File: config.mk
export PLATFORM = ihp-sg13g2
export DESIGN_NAME = divf_seq_flat
export DESIGN_NICKNAME = d
export VERILOG_FILES = /design/src/rtl/fp32_pkg.sv /design/src/rtl/divf_seq_if.sv /design/src/rtl/fp32_classify.sv /design/src/rtl/divf_seq.sv /design/src/flat_wrapper.sv
export SDC_FILE = /design/constraint.sdc
export NUM_CORES = 1
export LEC_CHECK = 0
export BUFFER_PORTS_ARGS = -buffer_cell sg13g2_buf_2
export CAP_MARGIN = 20
export CORE_MARGIN = 17
export CORE_UTILIZATION = 25
export DETAILED_ROUTE_END_ITERATION = 8
export PLACE_DENSITY = 0.42
export SLEW_MARGIN = 25
export SYNTH_ARGS = -nofsm -noshare
export SYNTH_HDL_FRONTEND = slang
export SYNTH_SLANG_ARGS = --single-unit
File: constraint.sdc
create_clock -name clk -period 4.6 [get_ports clk]
set_input_delay 0.23 -clock clk [delete_from_list [all_inputs] [get_ports clk]]
set_output_delay 0.23 -clock clk [all_outputs]
set_load 0.02 [all_outputs]
File: src/rtl/fp32_pkg.sv
// Shared single-precision float definitions for the sequential FP units.
// Holds the fp32 constants, the divider state encoding and the special-case
// bundle produced by fp32_classify.
package fp32_pkg;

    localparam int          FP32_BIAS    = 127;
    localparam logic [31:0] FP32_QNAN    = 32'h7FC0_0000;
    localparam logic [30:0] FP32_INF_MAG = 31'h7F80_0000;

    typedef enum logic [1:0] {
        IDLE = 2'd0,
        DIV  = 2'd1,
        NORM = 2'd2,
        DONE = 2'd3
    } divf_state_t;

    // Precomputed result for an operand pair that bypasses the datapath.
    typedef struct packed {
        logic [31:0] s;
        logic        dz;
        logic        inv;
    } fp32_special_t;

endpackage

File: src/rtl/divf_seq_if.sv
// Handshake/data bundle of the sequential fp32 divider.
//   start, a, b            : request and operands (requester -> divider)
//   busy, done, s, flags   : status, quotient and exception flags (divider -> requester)
// master = requester side, slave = divider side.
interface divf_seq_if;
    logic        start;
    logic [31:0] a;
    logic [31:0] b;
    logic        busy;
    logic        done;
    logic [31:0] s;
    logic        dz;
    logic        inv;
    logic        ovf;
    logic        unf;

    modport master (
        output start, a, b,
        input  busy, done, s, dz, inv, ovf, unf
    );

    modport slave (
        input  start, a, b,
        output busy, done, s, dz, inv, ovf, unf
    );
endinterface

File: src/rtl/fp32_classify.sv
// Combinational operand classifier for fp32 divide (and later multiply).
// Ports:
//   a, b          : fp32 operands
//   a_nan_inf     : a exponent all ones      b_nan_inf : same for b
//   a_zero        : a exponent zero (denormals flush to zero)   b_zero : same for b
//   special       : encoded result and dz/inv flags for the special pair;
//                   only meaningful when one of the four class bits is set.
module fp32_classify
    import fp32_pkg::*;
(
    input  logic [31:0]   a,
    input  logic [31:0]   b,
    output logic          a_nan_inf,
    output logic          b_nan_inf,
    output logic          a_zero,
    output logic          b_zero,
    output fp32_special_t special
);

    logic sign;

    assign a_nan_inf = (a[30:23] == 8'hFF);
    assign b_nan_inf = (b[30:23] == 8'hFF);
    assign a_zero    = (a[30:23] == 8'h00);
    assign b_zero    = (b[30:23] == 8'h00);
    assign sign      = a[31] ^ b[31];

    // Priority: NaN/Inf operand, then 0/0, then x/0, then 0/x.
    always_comb begin
        special.s   = {sign, 31'd0};
        special.dz  = 1'b0;
        special.inv = 1'b0;
        if (a_nan_inf || b_nan_inf) begin
            special.s   = FP32_QNAN;
            special.inv = 1'b1;
        end else if (a_zero && b_zero) begin
            special.s   = FP32_QNAN;
            special.inv = 1'b1;
        end else if (b_zero) begin
            special.s  = {sign, FP32_INF_MAG};
            special.dz = 1'b1;
        end
    end

endmodule

File: src/rtl/divf_seq.sv
// Multi-cycle fp32 divider with start/busy/done handshake.
// The quotient significand comes from a restoring shift-subtract loop that
// produces one bit per clock, then a single normalise/pack cycle.
// Ports:
//   clk    : rising-edge clock
//   rst_n  : asynchronous active-low reset
//   bus    : divf_seq_if.slave (start, a, b in; busy, done, s, dz, inv, ovf, unf out)
// Parameters:
//   QBITS  : quotient bits per operation; only 25 (fp32) is supported
//   BIAS   : exponent bias
module divf_seq
    import fp32_pkg::*;
#(
    parameter int QBITS = 25,
    parameter int BIAS  = FP32_BIAS
)
(
    input  logic      clk,
    input  logic      rst_n,
    divf_seq_if.slave bus
);

    divf_state_t   state_reg, state_next;
    logic [24:0]   rem_reg, rem_next;
    logic [24:0]   quo_reg, quo_next;
    logic [4:0]    cnt_reg, cnt_next;
    logic [23:0]   mb_reg, mb_next;
    logic [7:0]    a_exp_reg, a_exp_next;
    logic [7:0]    b_exp_reg, b_exp_next;
    logic          sign_reg, sign_next;
    logic          special_reg, special_next;
    fp32_special_t spec_reg, spec_next;
    logic          busy_reg, busy_next;
    logic          done_reg, done_next;
    logic [31:0]   s_reg, s_next;
    logic          dz_reg, dz_next;
    logic          inv_reg, inv_next;
    logic          ovf_reg, ovf_next;
    logic          unf_reg, unf_next;

    logic          a_nan_inf, b_nan_inf, a_zero, b_zero;
    fp32_special_t special_cls;
    logic          accept;
    logic [23:0]   diff;
    logic signed [9:0] e_raw;
    logic signed [9:0] e_adj;
    logic [22:0]   mant;

    fp32_classify u_classify (
        .a         (bus.a),
        .b         (bus.b),
        .a_nan_inf (a_nan_inf),
        .b_nan_inf (b_nan_inf),
        .a_zero    (a_zero),
        .b_zero    (b_zero),
        .special   (special_cls)
    );

    // The done cycle is spent in IDLE with done_reg high; starts seen during
    // that cycle are dropped so a held start restarts one edge later.
    assign accept = (state_reg == IDLE) && bus.start && !done_reg;

    // Remainder stays below 2*mb, so when R >= mb the difference fits 24 bits.
    assign diff = rem_reg[23:0] - mb_reg;

    // Exponent of the quotient, then normalise on the quotient's top bit.
    always_comb begin
        e_raw = signed'({2'b00, a_exp_reg}) - signed'({2'b00, b_exp_reg}) + signed'(10'(BIAS));
        e_adj = e_raw;
        mant  = quo_reg[23:1];
        if (!quo_reg[24]) begin
            mant  = quo_reg[22:0];
            e_adj = e_raw - 10'sd1;
        end
    end

    always_comb begin
        state_next   = state_reg;
        rem_next     = rem_reg;
        quo_next     = quo_reg;
        cnt_next     = cnt_reg;
        mb_next      = mb_reg;
        a_exp_next   = a_exp_reg;
        b_exp_next   = b_exp_reg;
        sign_next    = sign_reg;
        special_next = special_reg;
        spec_next    = spec_reg;
        busy_next    = busy_reg;
        done_next    = done_reg;
        s_next       = s_reg;
        dz_next      = dz_reg;
        inv_next     = inv_reg;
        ovf_next     = ovf_reg;
        unf_next     = unf_reg;

        case (state_reg)
            IDLE: begin
                done_next = 1'b0;
                if (accept) begin
                    a_exp_next   = bus.a[30:23];
                    b_exp_next   = bus.b[30:23];
                    sign_next    = bus.a[31] ^ bus.b[31];
                    mb_next      = {1'b1, bus.b[22:0]};
                    rem_next     = {2'b01, bus.a[22:0]};
                    quo_next     = '0;
                    cnt_next     = '0;
                    special_next = a_nan_inf | b_nan_inf | a_zero | b_zero;
                    spec_next    = special_cls;
                    busy_next    = 1'b1;
                    dz_next      = 1'b0;
                    inv_next     = 1'b0;
                    ovf_next     = 1'b0;
                    unf_next     = 1'b0;
                    state_next   = (a_nan_inf | b_nan_inf | a_zero | b_zero) ? NORM : DIV;
                end
            end

            DIV: begin
                if (rem_reg >= {1'b0, mb_reg}) begin
                    quo_next = {quo_reg[23:0], 1'b1};
                    rem_next = {diff, 1'b0};
                end else begin
                    quo_next = {quo_reg[23:0], 1'b0};
                    rem_next = {rem_reg[23:0], 1'b0};
                end
                cnt_next = cnt_reg + 5'd1;
                if (cnt_reg == 5'(QBITS - 1)) begin
                    state_next = NORM;
                end
            end

            NORM: begin
                if (special_reg) begin
                    s_next   = spec_reg.s;
                    dz_next  = spec_reg.dz;
                    inv_next = spec_reg.inv;
                end else if (e_adj >= 10'sd255) begin
                    s_next   = {sign_reg, FP32_INF_MAG};
                    ovf_next = 1'b1;
                end else if (e_adj <= 10'sd0) begin
                    s_next   = {sign_reg, 31'd0};
                    unf_next = 1'b1;
                end else begin
                    s_next   = {sign_reg, e_adj[7:0], mant};
                end
                state_next = DONE;
            end

            DONE: begin
                done_next  = 1'b1;
                busy_next  = 1'b0;
                state_next = IDLE;
            end

            default: state_next = IDLE;
        endcase
    end

    always_ff @(posedge clk or negedge rst_n) begin
        if (!rst_n) begin
            state_reg   <= IDLE;
            rem_reg     <= '0;
            quo_reg     <= '0;
            cnt_reg     <= '0;
            mb_reg      <= '0;
            a_exp_reg   <= '0;
            b_exp_reg   <= '0;
            sign_reg    <= 1'b0;
            special_reg <= 1'b0;
            spec_reg    <= '0;
            busy_reg    <= 1'b0;
            done_reg    <= 1'b0;
            s_reg       <= '0;
            dz_reg      <= 1'b0;
            inv_reg     <= 1'b0;
            ovf_reg     <= 1'b0;
            unf_reg     <= 1'b0;
        end else begin
            state_reg   <= state_next;
            rem_reg     <= rem_next;
            quo_reg     <= quo_next;
            cnt_reg     <= cnt_next;
            mb_reg      <= mb_next;
            a_exp_reg   <= a_exp_next;
            b_exp_reg   <= b_exp_next;
            sign_reg    <= sign_next;
            special_reg <= special_next;
            spec_reg    <= spec_next;
            busy_reg    <= busy_next;
            done_reg    <= done_next;
            s_reg       <= s_next;
            dz_reg      <= dz_next;
            inv_reg     <= inv_next;
            ovf_reg     <= ovf_next;
            unf_reg     <= unf_next;
        end
    end

    assign bus.busy = busy_reg;
    assign bus.done = done_reg;
    assign bus.s    = s_reg;
    assign bus.dz   = dz_reg;
    assign bus.inv  = inv_reg;
    assign bus.ovf  = ovf_reg;
    assign bus.unf  = unf_reg;

endmodule

File: src/flat_wrapper.sv
// flat-port wrapper written by rule: the top's interface ports become plain ports
module divf_seq_flat import fp32_pkg::*;
#(
    parameter int QBITS = 25,
    parameter int BIAS  = FP32_BIAS
)
  (clk, rst_n, bus_start, bus_a, bus_b, bus_busy, bus_done, bus_s, bus_dz, bus_inv, bus_ovf, bus_unf);
  divf_seq_if bus_i ();
  input  logic clk;
  input  logic rst_n;
  input wire logic [$bits(bus_i.start)-1:0] bus_start;
  input wire logic [$bits(bus_i.a)-1:0] bus_a;
  input wire logic [$bits(bus_i.b)-1:0] bus_b;
  output wire logic [$bits(bus_i.busy)-1:0] bus_busy;
  output wire logic [$bits(bus_i.done)-1:0] bus_done;
  output wire logic [$bits(bus_i.s)-1:0] bus_s;
  output wire logic [$bits(bus_i.dz)-1:0] bus_dz;
  output wire logic [$bits(bus_i.inv)-1:0] bus_inv;
  output wire logic [$bits(bus_i.ovf)-1:0] bus_ovf;
  output wire logic [$bits(bus_i.unf)-1:0] bus_unf;
  assign bus_i.start = bus_start;
  assign bus_i.a = bus_a;
  assign bus_i.b = bus_b;
  assign bus_busy = bus_i.busy;
  assign bus_done = bus_i.done;
  assign bus_s = bus_i.s;
  assign bus_dz = bus_i.dz;
  assign bus_inv = bus_i.inv;
  assign bus_ovf = bus_i.ovf;
  assign bus_unf = bus_i.unf;
  divf_seq #(.QBITS(QBITS), .BIAS(BIAS)) u_core (.clk(clk), .rst_n(rst_n), .bus(bus_i));
endmodule
Word level (Yosys, flattened, before mapping) --
Cells that the tools add are included. Widths: inputs -> output; s select.
Storage, ports and cells: bits of input ports 67, bits in latches 0, word-level logic and storage cells 101, memories 0, RAM bits 0, bits in read-only memories 0, output and inout port bits 38, flip-flop bits (word level) 171
Operators by class: $add $sub $neg 5, mux-type cells 39, equality and inequality tests 13, divide/modulo/power cells 0, bitwise logic cells 4, reductions and logical operators 18, $mul 0, order comparisons 3, shifts and indexed selects 0
Operators with widths (count):
- $mux 32 | 4
- $pmux 25 s2 | 2
- $mux 25 | 3
- $mux 31 | 2
- $ge 25x24->1 | 1
- $sub 24x24->24 | 1
- $mux 23 | 1
- $eq 8x8->1 const B | 2
- $logic_not 8->1 | 2
- $mux 1 | 14
- $pmux 1 s2 | 6
- $add 10x8->10 const B | 1
- $ge 10x9->1 const B | 1
- $le 10x1->1 const B | 1
- $mux 10 | 1
- $ne 2x1->1 const B | 5
- $pmux 5 s2 | 1
- $sub 10x2->10 const B | 1
- $sub 8x8->9 | 1
- $pmux 2 s4 | 1
- $reduce_and 2->1 | 4
- $mux 2 | 3
- $reduce_bool 2->1 | 3
- $add 5x1->5 const B | 1
- other kinds (14) | 20

Longest topological paths before layout --
Gate-level depths: netlist (run 1).
depth in word-level cells 9, mapped depth 14, depth with buffers taken out 11

Modules after synthesis --
A second synthesis (run 1) with hierarchy kept.
Second synthesis, totals: cell total of the unflattened synthesis 1266, area total of the unflattened synthesis 19249.3 µm²
Modules (own cells, without submodules):
- divf_seq | times used 1, cells each 1215, area each 18759.4 µm², seq. area each 8377.1 µm²
- fp32_classify | times used 1, cells each 51, area each 489.9 µm², seq. area each 0.0 µm²

Least setup slack after synthesis (run 1) --
OpenSTA, ideal clock, no wires.
path kind flip-flop to flip-flop, start reg u_core.b_exp_reg[0], end reg u_core.s_reg[10], in the netlist u_core.bus.s[10], period minus slack after synthesis 2063 ps, required time 4473 ps, setup slack 2537 ps, library setup time 127 ps, stages on the path, launching flop included 14, data arrival time 1935 ps, cells stage by stage dfrbpq_1 nor2b_2 o21ai_1 a21o_1 mux2_1 nor4_2 nor3_1 o21ai_1 nand2_2 nor4_2 nand3b_1 buf_4 buf_8 o21ai_1
On the way: longest elaborated chain between the ends 8, elaborated cells on any way between the ends 9
Ends and longest elaborated chain:
- start, declared | RTL line divf_seq.sv:29 | logic [7:0] b_exp_reg, b_exp_next;
- start signal, assigned | RTL line divf_seq.sv:185 | b_exp_reg <= b_exp_next;
- $sub 8x8->9 (*) | RTL line divf_seq.sv:68 | e_raw = signed'({2'b00, a_exp_reg}) - signed'({2'b00, b_exp_reg}) + signed'(10'(BIAS));
- $add 10x8->10 (*) | RTL line divf_seq.sv:68
- $sub 10x2->10 | RTL line divf_seq.sv:73 | e_adj = e_raw - 10'sd1;
- $mux 10 (*) | RTL line divf_seq.sv:71 | if (!quo_reg[24]) begin
- $le 10x1->1 | RTL line divf_seq.sv:140 | end else if (e_adj <= 10'sd0) begin
- $mux 31 | RTL line divf_seq.sv:140
- $mux 31 (*) | RTL line divf_seq.sv:137 | end else if (e_adj >= 10'sd255) begin
- $mux 32 (*) | RTL line divf_seq.sv:133 | if (special_reg) begin
- end signal, assigned | RTL line divf_seq.sv:191 | s_reg <= s_next;
- end, declared | RTL line divf_seq.sv:35 | logic [31:0] s_reg, s_next;
Every way passes the cells marked *; elsewhere a longest branch is shown, timed or not. A chain may end at the register's enable or synchronous reset.

Worst setup path after layout (run 1) --
start reg u_core.a_exp_reg[1], end reg u_core.s_reg[1], in the netlist u_core.bus.s[1]
On the way: longest elaborated chain between the ends 8, elaborated cells on any way between the ends 9
Ends and longest elaborated chain:
- start, declared | RTL line divf_seq.sv:28 | logic [7:0] a_exp_reg, a_exp_next;
- start signal, assigned | RTL line divf_seq.sv:184 | a_exp_reg <= a_exp_next;
- $sub 8x8->9 (*) | RTL line divf_seq.sv:68
- $add 10x8->10 (*) | RTL line divf_seq.sv:68
- $sub 10x2->10 | RTL line divf_seq.sv:73
- $mux 10 (*) | RTL line divf_seq.sv:71
- $le 10x1->1 | RTL line divf_seq.sv:140
- $mux 31 | RTL line divf_seq.sv:140
- $mux 31 (*) | RTL line divf_seq.sv:137
- $mux 32 (*) | RTL line divf_seq.sv:133
Marked as above.

==> results.py, run 1 <==
metrics = {
    "clock_network": {
        "path_clk_slew_ns": 0.03,
        "clock_latency_ns": 0.38,
        "ctsLongestPathBuffers": 3,
        "cts.sinks": 141,
        "ctsRootBufferMaster": "buf_8",
        "cts_buffers": 49,
        "postCtsSetupBuffers": 0,
        "tritoncts": "done",
        "htree_levels": 5,
    },
    "drt": {
        "drtIter0Drc": 387,
        "drc": 0,
        "routed_wire_length_per_instance_microns": 30.6,
        "metal3WireLength_mm": 16.3,
        "via_count": 7380,
        "wirelength_mm": 36.0,
        "vias_per_cell": 6.28,
        "wl_metal4_microns": 410,
        "metal2_routed_length_mm": 19.2,
        "antenna_left": 0,
        "drt-pass1-iter-count": 4,
    },
    "logic_synthesis": {
        "synth.largest_area_cell": "dfrbpq_1",
        "syn-num-nets": 1074,
        "yosysWarnings": 1,
        "yosys-top-cells-area": "dfrbpq_1 45%, o21ai_1 5.9%, xnor2_1 5.0%",
        "synth.cells.most_frequent": "141 x dfrbpq_1, 100 x o21ai_1, 86 x nand2_1",
        "yosys_most_used_dff": "dfrbpq_1",
        "ffs_latches_synth": 141,
        "yosysTopAreaCellShare_pct": 45.0,
        "mappedNetlistArea_sq_um": 15300,
        "synth.yosys.seq_area_share_pct": 45.0,
        "post-synth-top-count-cell": "dfrbpq_1",
        "synth_cell_types": 33,
        "netlist_instances": 1007,
        "synthesis.area_per_instance_sq_um": 15.2,
    },
    "final_layout": {
        "n_antenna_cell": 0,
        "fraction_of_layout_cells_with_a_size_suffix_above_1_pct": 13.5,
        "finish.cell_count_without_fillers": 1176,
        "largest_register_ff_count": 32,
        "final_area_sq_um": 17800,
        "layout-area-overhead-vs-synth_pct": 16.3,
        "layout.nets": 1232,
    },
    "timing": {
        "rsz0062_at_grt": "false",
        "final-hold-violation-count": 0,
        "fanout_violations": 1,
        "setup_viol": 0,
        "maxSlewViolCount": 0,
        "timing.fmax_mhz": 362,
        "finalWorstPathRequiredPeriod_ns": 2.76,
        "layout_worst_path_cycle_share_pct": 60.0,
        "final.setup_skew_ns": 0.0162,
        "relative_slew_margins_pct": 83.8,
        "postLayoutSetupSlackWorst_ns": 1.84,
        "worst_slew_pin_slew_ns": 0.407,
        "final.setup.tns_ns": 0,
    },
    "outcome": {
        "violated_checks": "max-fanout violations",
        "run_status": "complete, but fails checks",
    },
    "floorplanning": {
        "die-area_sq_um": 79400,
        "die_y_microns": 282,
        "top_level_ports": 105,
        "die_w_microns": 282,
        "site_rows": 65,
        "floorplan.initialDensity_pct": 25.3,
        "design.core.area_sq_um": 60700,
        "well_tap_count": 0,
    },
    "critical_path": {
        "endpoint_kind": "flop",
        "crit_path_max_incr_delay_ns": 0.32,
        "cp-start-kind": "flop",
        "critical_path.slowest_cell": "nand3b_1",
        "timing_worst_setup_path_type": "flop to flop",
        "crit_path_cell_trace": "xnor2_1 > mux2_1 > a22oi_1 > nor2_1 > a22oi_1 > nor3_1 > xor2_1 > nor4_2 > a221oi_1 > nand3b_1 > buf_1 > buf_1 > o21ai_1",
        "arrival_ns": 3.01,
        "timing.reg2reg.setup_slack_ns": 1.84,
        "critical_path_peak_fanout": 8,
        "cp_data_required_time_ns": 4.85,
    },
    "placed_design": {
        "dpl.hpwl_mm": 27.9,
        "placement.cell_area_sq_um": 16200,
        "buffer_ports.inserted": 104,
        "dp_worst_setup_slack_ns": 1.80,
        "gp_routability_congestion": 0.487,
        "dp_cell_count": 1111,
    },
    "pwr": {
        "max-vdd-ir-drop_uv": 5790,
        "power.density_nw_per_um2": 391,
        "power.static_leakage_nw": 2760,
    },
    "global_routing": {
        "grt_pass1_vias": 7829,
        "grt_first_pass_wirelength_mm": 55.1,
        "grt.overflow.total": 0,
        "antenna_found_initial": 0,
        "total_routing_resource_utilization_after_global_routing_pct": 5.98,
        "maximum_number_of_pins_on_one_net_before_global_route_repair": 17,
    },
    "flow_run": {
        "number_of_maximum_capacitance_violations": 0,
    },
    "hold_path": {
        "min_path_type": "primary input to flop",
    },
}
final cells by class:
| class | count | area [sq um] |
|---|---|---|
| Clock buffer | 49 | 1500 |
| Fill cell | 4153 | 42900 |
| Sequential cell | 141 | 6910 |
| Clock inverter | 13 | 70.8 |
| Timing Repair Buffer | 178 | 1510 |
| Inverter | 64 | 348 |
| Multi-Input combinational cell | 731 | 7510 |
per-stage QoR:
step	hold slack, ns	total power (W)	utilization, %
2_1_floorplan	0.260	0.00479	-
3_3_place_gp	0.273	0.00552	26.7
3_5_place_dp	0.275	0.00549	26.7
4_1_cts	0.00183	0.00705	29.4
5_1_grt	0.00605	0.00749	29.4
6_report	0.0304	0.00698	29.4
kinds of logic (layout without fill, tap and decap cells):
group / after synthesis / in the layout / synth area share, %
AOI/OAI and AO/OA: 268 / 268 / 17.7
xor gates and xnor gates: 65 / 65 / 6.15
buffers and inverters: 135 / 304 / 6.03
DFF: 141 / 141 / 45.0
muxes: 34 / 34 / 4.02
and+or+nand+nor: 364 / 364 / 21.1
per-layer routing:
layer   up-vias  track usage [%]  share of wire (%)
Metal5        -                0                  0
Metal4        0           0.0704                1.1
Metal2     3379             14.4                 53
Metal3       69             9.92                 45
Metal1     3932                -                  -
repair_timing:
| item | CTS | global route |
|---|---|---|
| hold buffers | 3 | 0 |
| resized for setup | 0 | 0 |
| endpoints found under the hold margin | 3 | 0 |
path summary, 6_finish.rpt:
kind | from | to | depth (start not counted)
setup / recovery | u_core.a_exp_reg[1]$_DFFE_PN0P_ | u_core.bus.s[1]$_DFFE_PN0P_ | 13
setup reg to reg | u_core.a_exp_reg[1]$_DFFE_PN0P_ | u_core.bus.s[1]$_DFFE_PN0P_ | 13
max in group asynchronous | rst_n | u_core.b_exp_reg[6]$_DFFE_PN0P_ | 5
min in group asynchronous | rst_n | u_core.mb_reg[14]$_DFFE_PN0P_ | 1
hold / removal | bus_b[6] | u_core.mb_reg[6]$_DFFE_PN0P_ | 3
hold reg to reg | u_core.bus.s[11]$_DFFE_PN0P_ | u_core.bus.s[11]$_DFFE_PN0P_ | 2
cells in the final DEF (no fill, tap or decap):
cell	count
buf_8	33
nand2_2	1
a21o_1	27
nand3b_1	6
or3_1	4
dlygate4sd3_1	3
a22oi_1	40
nor3_1	17
o21ai_1	100
a21oi_1	80
buf_16	16
buf_2	104
nor2b_2	1
a221oi_1	20
nand2b_1	34
nand4_1	23
mux2_1	34
nor4_2	3
and4_1	3
nand3_1	34
nor4_1	13
and3_1	7
nand2_1	86
or2_1	5
a21oi_2	1
inv_1	77
buf_1	71
nor2b_1	29
dfrbpq_1	141
xnor2_1	53
or4_1	1
nor2_1	60
xor2_1	12
and2_1	37
power by group:
group          total [W]  internal, W  switching [W]
Sequential       0.00265      0.00232       0.000329
Clock            0.00152      0.00104       0.000478
Combinational    0.00281      0.00119        0.00162
worst max-delay path, delay by kind of cell (launching register included):
family	cells	cell delay [ns]
and+or+nand+nor	4	0.80
AOI/OAI and AO/OA	4	0.56
xor gates and xnor gates	2	0.49
buffers and inverters	2	0.39
DFF	1	0.21
muxes	1	0.18
Power figures use the tool's default switching activity.
==> inputs of run 2 (changes only) <==
Settings changed: ABC_AREA set to 1.
Clock period 4.6 ns to 2.65 ns, I/O delays scaled along.
==> run 2 against run 1 <==
The run still ends with max-fanout violations unresolved. Wire length fell by 15%. Largest power group unchanged. Area after synthesis shrank 5.7%. Largest cell class is now sequential cells. Final area up 1.5%. Fmax increased by 15%.
==> results.py, run 2 <==
metrics = {
    "outcome": {
        "run_status": "complete, but fails checks",
        "violated_checks": "max-fanout violations",
    },
    "logic_synthesis": {
        "synth_compound_area_share_pct": 16.3,
        "ffs_latches_synth": 141,
        "post-synth-top-count-cell": "o21ai_1",
        "synth_cell_types": 36,
        "syn-num-nets": 1052,
        "yosys-top-cells-area": "dfrbpq_1 48%, o21ai_1 9.2%, nand2_1 6.7%",
        "synth.yosys.seq_area_share_pct": 47.8,
        "yosysWarnings": 1,
        "synth_xor_xnor_area_share_pct": 5.22,
        "synth.largest_area_cell": "dfrbpq_1",
        "netlist_instances": 985,
        "synth.cells.most_frequent": "146 x o21ai_1, 141 x dfrbpq_1, 133 x nand2_1",
        "synthesis.area_per_instance_sq_um": 14.7,
        "post_synth_and_or_nand_nor_area_fraction_pct": 19.4,
        "yosysTopAreaCellShare_pct": 47.8,
        "synth_comb_area_leader": "simple AND/OR/NAND/NOR gates",
        "mappedNetlistArea_sq_um": 14500,
        "synthMuxAreaShare_pct": 2.51,
        "yosys_most_used_dff": "dfrbpq_1",
    },
    "timing": {
        "layout_worst_path_cycle_share_pct": 90.8,
        "hold_ws_ns": 0.0125,
        "timing.fmax_mhz": 415,
        "finalWorstPathRequiredPeriod_ns": 2.41,
        "relative_slew_margins_pct": 84.7,
        "final-hold-violation-count": 0,
        "final.setup_skew_ns": 0.00826,
        "fanout_violations": 1,
        "worst_slew_pin_slew_ns": 0.384,
        "rsz0062_at_grt": "false",
        "setup_viol": 0,
        "maxSlewViolCount": 0,
        "final.setup.tns_ns": 0,
    },
    "critical_path": {
        "crit_family": "simple AND/OR/NAND/NOR gates",
        "arrival_ns": 2.65,
        "critical_path.slowest_cell": "and3_2",
        "crit_path_max_incr_delay_ns": 0.25,
        "endpoint_kind": "flop",
        "critPathMostFrequentCell": "nand2_2",
        "timing_worst_setup_path_type": "flop to flop",
        "cp-start-kind": "flop",
        "cp_num_buf_inv": 4,
        "critical_path_peak_fanout": 7,
        "cp_data_required_time_ns": 2.89,
    },
    "clock_network": {
        "path_clk_slew_ns": 0.03,
        "tritoncts": "done",
        "cts.sinks": 141,
        "cts_buffers": 49,
        "ctsRootBufferMaster": "buf_8",
        "ctsLongestPathBuffers": 3,
        "htree_levels": 5,
        "clock_latency_ns": 0.37,
    },
    "global_routing": {
        "grtUsagemetal4_pct": 0,
        "grt.overflow.total": 0,
        "grtUsagemetal3_pct": 9.58,
        "grt_pass1_vias": 7542,
        "grt_first_pass_wirelength_mm": 48.4,
        "grt-busiest-layer": "Metal2",
        "use_metal2_pct": 12.4,
        "antenna_found_initial": 0,
        "maximum_number_of_pins_on_one_net_before_global_route_repair": 17,
        "total_routing_resource_utilization_after_global_routing_pct": 5.42,
    },
    "floorplanning": {
        "die_y_microns": 275,
        "design.core.area_sq_um": 57200,
        "die_w_microns": 275,
        "site_rows": 63,
        "die-area_sq_um": 75400,
        "well_tap_count": 0,
        "top_level_ports": 105,
        "floorplan.initialDensity_pct": 25.3,
    },
    "drt": {
        "vias_per_cell": 5.43,
        "via_count": 6811,
        "wirelength_mm": 30.6,
        "routed_wire_length_per_instance_microns": 24.4,
        "drtIter0Drc": 195,
        "drt-pass1-iter-count": 4,
        "drc": 0,
        "antenna_left": 0,
    },
    "final_layout": {
        "layout.cells.most_common_list": "146 x o21ai_1, 143 x inv_1, 139 x dfrbpq_1, 131 x nand2_1, 111 x buf_2",
        "fraction_of_layout_cells_with_a_size_suffix_above_1_pct": 18.5,
        "final_area_sq_um": 18100,
        "largest_register_ff_count": 32,
        "most_frequent_standard_cell_in_the_layout_excluding_fill_and_tap_cells": "o21ai_1",
        "layout.nets": 1310,
        "fillers": 3872,
        "layout-area-overhead-vs-synth_pct": 25.2,
        "n_antenna_cell": 0,
    },
    "flow_run": {
        "number_of_maximum_capacitance_violations": 0,
    },
    "pwr": {
        "max-vdd-ir-drop_uv": 27400,
        "power.density_nw_per_um2": 632,
        "power.static_leakage_nw": 2530,
    },
    "placed_design": {
        "gp_routability_congestion": 0.501,
        "dpl.hpwl_mm": 23.6,
        "buffer_ports.inserted": 104,
        "placement.cell_area_sq_um": 15500,
    },
    "hold_path": {
        "min_path_type": "primary input to flop",
    },
}
[run 2: cell types whose count changed after synthesis, sizes merged, moves of 33 or more]
cell   before  now
a22oi      40    3
and2       37    4
buf        71   38
inv        64  137
nand2      87  175
o21ai     100  146
[run 2: worst reg2reg max path: stages (launching register included)]
cell and delay, ns:
dfrbpq_2 0.20, xor2_1 0.15, nor2_2 0.05, a21oi_2 0.08
nor2b_2 0.04, a21oi_2 0.08, nor2b_2 0.04, a21oi_2 0.07
nand2b_1 0.08, o21ai_1 0.07, nand2_2 0.05, o21ai_1 0.08
nand2_2 0.06, nand2_2 0.07, xnor2_1 0.12, inv_2 0.05
o21ai_1 0.12, a21o_2 0.15, nand2_2 0.09, inv_4 0.04
nand2_2 0.05, o21ai_1 0.06, and3_2 0.25, buf_1 0.10
buf_1 0.07, nand2_2 0.04, o21ai_1 0.03
[run 2: layout make-up]
type | instances | area (sq um) | area share (%)
clock buffer | 49 | 1500 | 8.31
clock inverter | 13 | 70.8 | 0.391
inverter | 137 | 762 | 4.21
multi-input combinational | 665 | 6290 | 34.8
sequential | 141 | 6910 | 38.2
timing repair buffer | 249 | 2560 | 14.2
[run 2: logic make-up after synthesis]
family / Yosys count
XOR/XNOR: 52
buffers and inverters: 179
multiplexers: 20
flip-flops: 141
AND/OR/NAND/NOR: 338
AO/OA/AOI/OAI: 255
[run 2: path summary, 6_finish.rpt]
check,startpoint,end,slack [ns],depth (start not counted)
worst max-delay path,u_core.a_exp_reg[1]$_DFFE_PN0P_,u_core.bus.s[19]$_DFFE_PN0P_,0.24,26
worst min-delay path,bus_a[5],u_core.rem_reg[5]$_DFFE_PN0P_,0.01,3
worst max register to register,u_core.a_exp_reg[1]$_DFFE_PN0P_,u_core.bus.s[19]$_DFFE_PN0P_,0.24,26
worst min register to register,u_core.bus.s[7]$_DFFE_PN0P_,u_core.bus.s[7]$_DFFE_PN0P_,0.29,2
max in group asynchronous,rst_n,u_core.bus.s[4]$_DFFE_PN0P_,1.89,4
min in group asynchronous,rst_n,u_core.mb_reg[3]$_DFFE_PN0P_,0.04,1
[run 2: per-layer routing]
| layer | wire (microns) | part of all wire, % |
|---|---|---|
| Metal2 | 15700 | 51 |
| Metal3 | 14800 | 48 |
| Metal4 | 87 | 0.28 |
| Metal5 | 0 | 0 |
[run 2: stage by stage]
step,total power [W],utilization [%],cells,setup slack [ns]
after floorplan,0.00771,-,985,0.453
after global placement,0.00880,27.2,1132,0.116
after detailed placement,0.00879,27.2,1132,0.0607
after CTS,0.0115,31.5,1249,0.0708
after global routing,0.0123,31.7,1254,0.00810
final,0.0114,31.7,1254,0.243
[run 2: power by group]
group          internal, W  total (W)  switching, W
clock              0.00180    0.00262      0.000811
combinational      0.00184    0.00460       0.00276
sequential         0.00390    0.00423      0.000332
[run 2: timing repair]
item | in CTS | in global routing
setup buffers | 0 | 5
gates resized for setup | 0 | 17
hold buffers | 55 | 0
setup endpoints to repair | 0 | 37
endpoints found under the hold margin | 54 | 0
==> inputs of run 3 (changes only) <==
Settings changed: CORE_UTILIZATION 25 to 30, PLACE_DENSITY 0.42 to 0.48.
==> run 3 against run 2 <==
The run still ends with max-fanout violations unresolved. Total power is 0.29% lower. Global-route usage rose by 0.65 points. Critical path depth decreased by 3. Largest power group unchanged.
==> results.py, run 3 (same netlist as run 2, synthesis figures left out) <==
metrics = {
    "drt": {
        "drc": 0,
        "drt-pass1-iter-count": 4,
        "wl_metal4_microns": 180,
        "metal2_routed_length_mm": 14.9,
        "wirelength_mm": 28.9,
        "vias_per_cell": 5.42,
        "metal3WireLength_mm": 13.9,
        "antenna_left": 0,
        "drtIter0Drc": 219,
        "routed_wire_length_per_instance_microns": 23.1,
        "via_count": 6780,
    },
    "timing": {
        "fanout_violations": 1,
        "final.setup.tns_ns": 0,
        "worst_slew_pin_slew_ns": 0.306,
        "maxSlewViolCount": 0,
        "timing.fmax_mhz": 418,
        "postLayoutSetupSlackWorst_ns": 0.260,
        "layout_worst_path_cycle_share_pct": 90.2,
        "final.setup_skew_ns": 0.00493,
        "setup_viol": 0,
        "final-hold-violation-count": 0,
        "finalWorstPathRequiredPeriod_ns": 2.39,
        "relative_slew_margins_pct": 87.8,
    },
    "clock_network": {
        "ctsRootBufferMaster": "buf_8",
        "htree_levels": 5,
        "path_clk_slew_ns": 0.02,
        "tritoncts": "done",
        "cts_buffers": 49,
        "ctsLongestPathBuffers": 3,
        "cts.sinks": 141,
        "clock_latency_ns": 0.37,
    },
    "critical_path": {
        "r2r_startpoint": "u_core.a_exp_reg[1]$_DFFE_PN0P_",
        "setup.worst_path.start": "u_core.a_exp_reg[1]$_DFFE_PN0P_",
        "cp_data_required_time_ns": 2.89,
        "r2r_path_end": "u_core.bus.s[0]$_DFFE_PN0P_",
        "critical_path.endpoint": "u_core.bus.s[0]$_DFFE_PN0P_",
        "cp-start-kind": "flop",
        "arrival_ns": 2.63,
        "timing_worst_setup_path_type": "flop to flop",
        "timing.reg2reg.setup_slack_ns": 0.26,
        "timing.reg2reg.worst_path_depth": 23,
        "critical_path_peak_fanout": 7,
        "endpoint_kind": "flop",
    },
    "global_routing": {
        "maximum_number_of_pins_on_one_net_before_global_route_repair": 17,
        "grt_first_pass_wirelength_mm": 46.2,
        "grt.overflow.total": 0,
        "antenna_found_initial": 0,
        "total_routing_resource_utilization_after_global_routing_pct": 6.07,
        "grt_pass1_vias": 7419,
    },
    "hold_path": {
        "min_path_type": "primary input to flop",
    },
    "floorplanning": {
        "top_level_ports": 105,
        "design.core.area_sq_um": 47200,
        "die_y_microns": 254,
        "well_tap_count": 0,
        "site_rows": 57,
        "floorplan.initialDensity_pct": 30.7,
        "die-area_sq_um": 64300,
        "die_w_microns": 254,
    },
    "flow_run": {
        "number_of_maximum_capacitance_violations": 0,
    },
    "placed_design": {
        "buffer_ports.inserted": 104,
        "dp_worst_setup_slack_ns": 0.143,
        "placement.cell_area_sq_um": 15600,
        "dpl.hpwl_mm": 22.4,
        "gp_routability_congestion": 0.514,
    },
    "pwr": {
        "switching_share_pct": 34.0,
        "comb_power_share_pct": 40.2,
        "seqPwrFrac_pct": 37.0,
        "power_report.internal_total_w": 0.00753,
        "power.density_nw_per_um2": 631,
        "switchingPower_w": 0.00389,
        "power.static_leakage_nw": 1920,
        "max-vdd-ir-drop_uv": 15000,
        "power_frac_clock_pct": 22.8,
    },
    "outcome": {
        "run_status": "complete, but fails checks",
        "violated_checks": "max-fanout violations",
    },
    "final_layout": {
        "layout.cells.most_common_list": "146 x o21ai_1, 144 x inv_1, 141 x dfrbpq_1, 133 x nand2_1, 113 x buf_2",
        "fraction_of_layout_cells_with_a_size_suffix_above_1_pct": 18.2,
        "layout-area-overhead-vs-synth_pct": 25.0,
        "most_frequent_standard_cell_in_the_layout_excluding_fill_and_tap_cells": "o21ai_1",
        "layout.nets": 1308,
        "final_area_sq_um": 18100,
        "largest_register_ff_count": 32,
        "n_antenna_cell": 0,
    },
}
-- run 3: cell count changes in the layout (fill, tap and decap cells not counted) --
cell,change
buf_2,+2
nand2_1,+2
nand2_2,-2
inv_1,+1
buf_1,-4
dfrbpq_2,-2
nor2_2,-1
inv_2,-1
nor2_1,+1
dfrbpq_1,+2
-- run 3: metal layers --
| metal | vias up | track usage [%] | share of wire (%) |
|---|---|---|---|
| Metal1 | 3807 | - | - |
| Metal2 | 2943 | 13.8 | 51 |
| Metal3 | 30 | 10.7 | 48 |
| Metal4 | 0 | 0 | 0.62 |
| Metal5 | - | 0 | 0 |
-- run 3: worst min path at each step --
stage | startpoint | endpoint | slack, ns | depth (start not counted)
5_1_grt | bus_a[11] | u_core.rem_reg[11]$_DFFE_PN0P_ | 0.002 | 3
3_3_place_gp | u_core.bus.s[31]$_DFFE_PN0P_ | u_core.bus.s[31]$_DFFE_PN0P_ | 0.29 | 2
2_1_floorplan | rst_n | u_core.a_exp_reg[0]$_DFFE_PN0P_ | 0.23 | 0
3_5_place_dp | u_core.bus.s[31]$_DFFE_PN0P_ | u_core.bus.s[31]$_DFFE_PN0P_ | 0.29 | 2
6_report | bus_a[22] | u_core.rem_reg[22]$_DFFE_PN0P_ | 0.01 | 3
4_1_cts | bus_a[9] | u_core.rem_reg[9]$_DFFE_PN0P_ | 0.004 | 3
-- run 3: per-stage QoR --
step	power, W	hold slack, ns	util, %	cells
2_1_floorplan	0.00771	0.230	-	985
3_3_place_gp	0.00880	0.286	33.0	1131
3_5_place_dp	0.00880	0.286	33.0	1131
4_1_cts	0.0115	0.00369	38.3	1248
5_1_grt	0.0122	0.00160	38.3	1252
6_report	0.0114	0.0107	38.3	1252
-- run 3: critical path, stage by stage (launching register included) --
cell	delay (ns)
dfrbpq_1	0.21
xor2_1	0.16
nor2_2	0.06
a21oi_2	0.08
nor2b_2	0.04
a21oi_2	0.08
nor2b_2	0.04
a21oi_2	0.07
nand2b_1	0.08
o21ai_1	0.07
or2_1	0.12
nand2_2	0.05
nand4_1	0.16
nor2_2	0.12
nand3b_1	0.10
a21o_2	0.12
nand2_2	0.09
inv_4	0.04
nand2_2	0.05
o21ai_1	0.07
and3_2	0.26
buf_8	0.12
nand2_1	0.05
o21ai_1	0.04
-- run 3: power groups by stage --
stage,Sequential (W),Combinational (W),Clock (W)
floorplan,0.00423,0.00349,0
global placement,0.00425,0.00455,0
detailed placement,0.00426,0.00455,0
CTS,0.00423,0.00463,0.00265
global route,0.00429,0.00519,0.00276
finish,0.00422,0.00459,0.00261
-- run 3: area by class of cell --
| type | count | area [sq um] |
|---|---|---|
| clock buffers | 49 | 1500 |
| clock inverters | 13 | 70.8 |
| fillers | 3022 | 29100 |
| inverters | 137 | 760 |
| multi-input cells | 665 | 6280 |
| flip-flops and latches | 141 | 6910 |
| repair buffers | 247 | 2550 |
-- run 3: what timing repair did --
item / in CTS / in global routing
endpoints found under the hold margin: 54 / 0
endpoints found under the setup margin: 0 / 38
hold buffers: 55 / 0
resized for setup: 0 / 2
setup buffers: 0 / 4
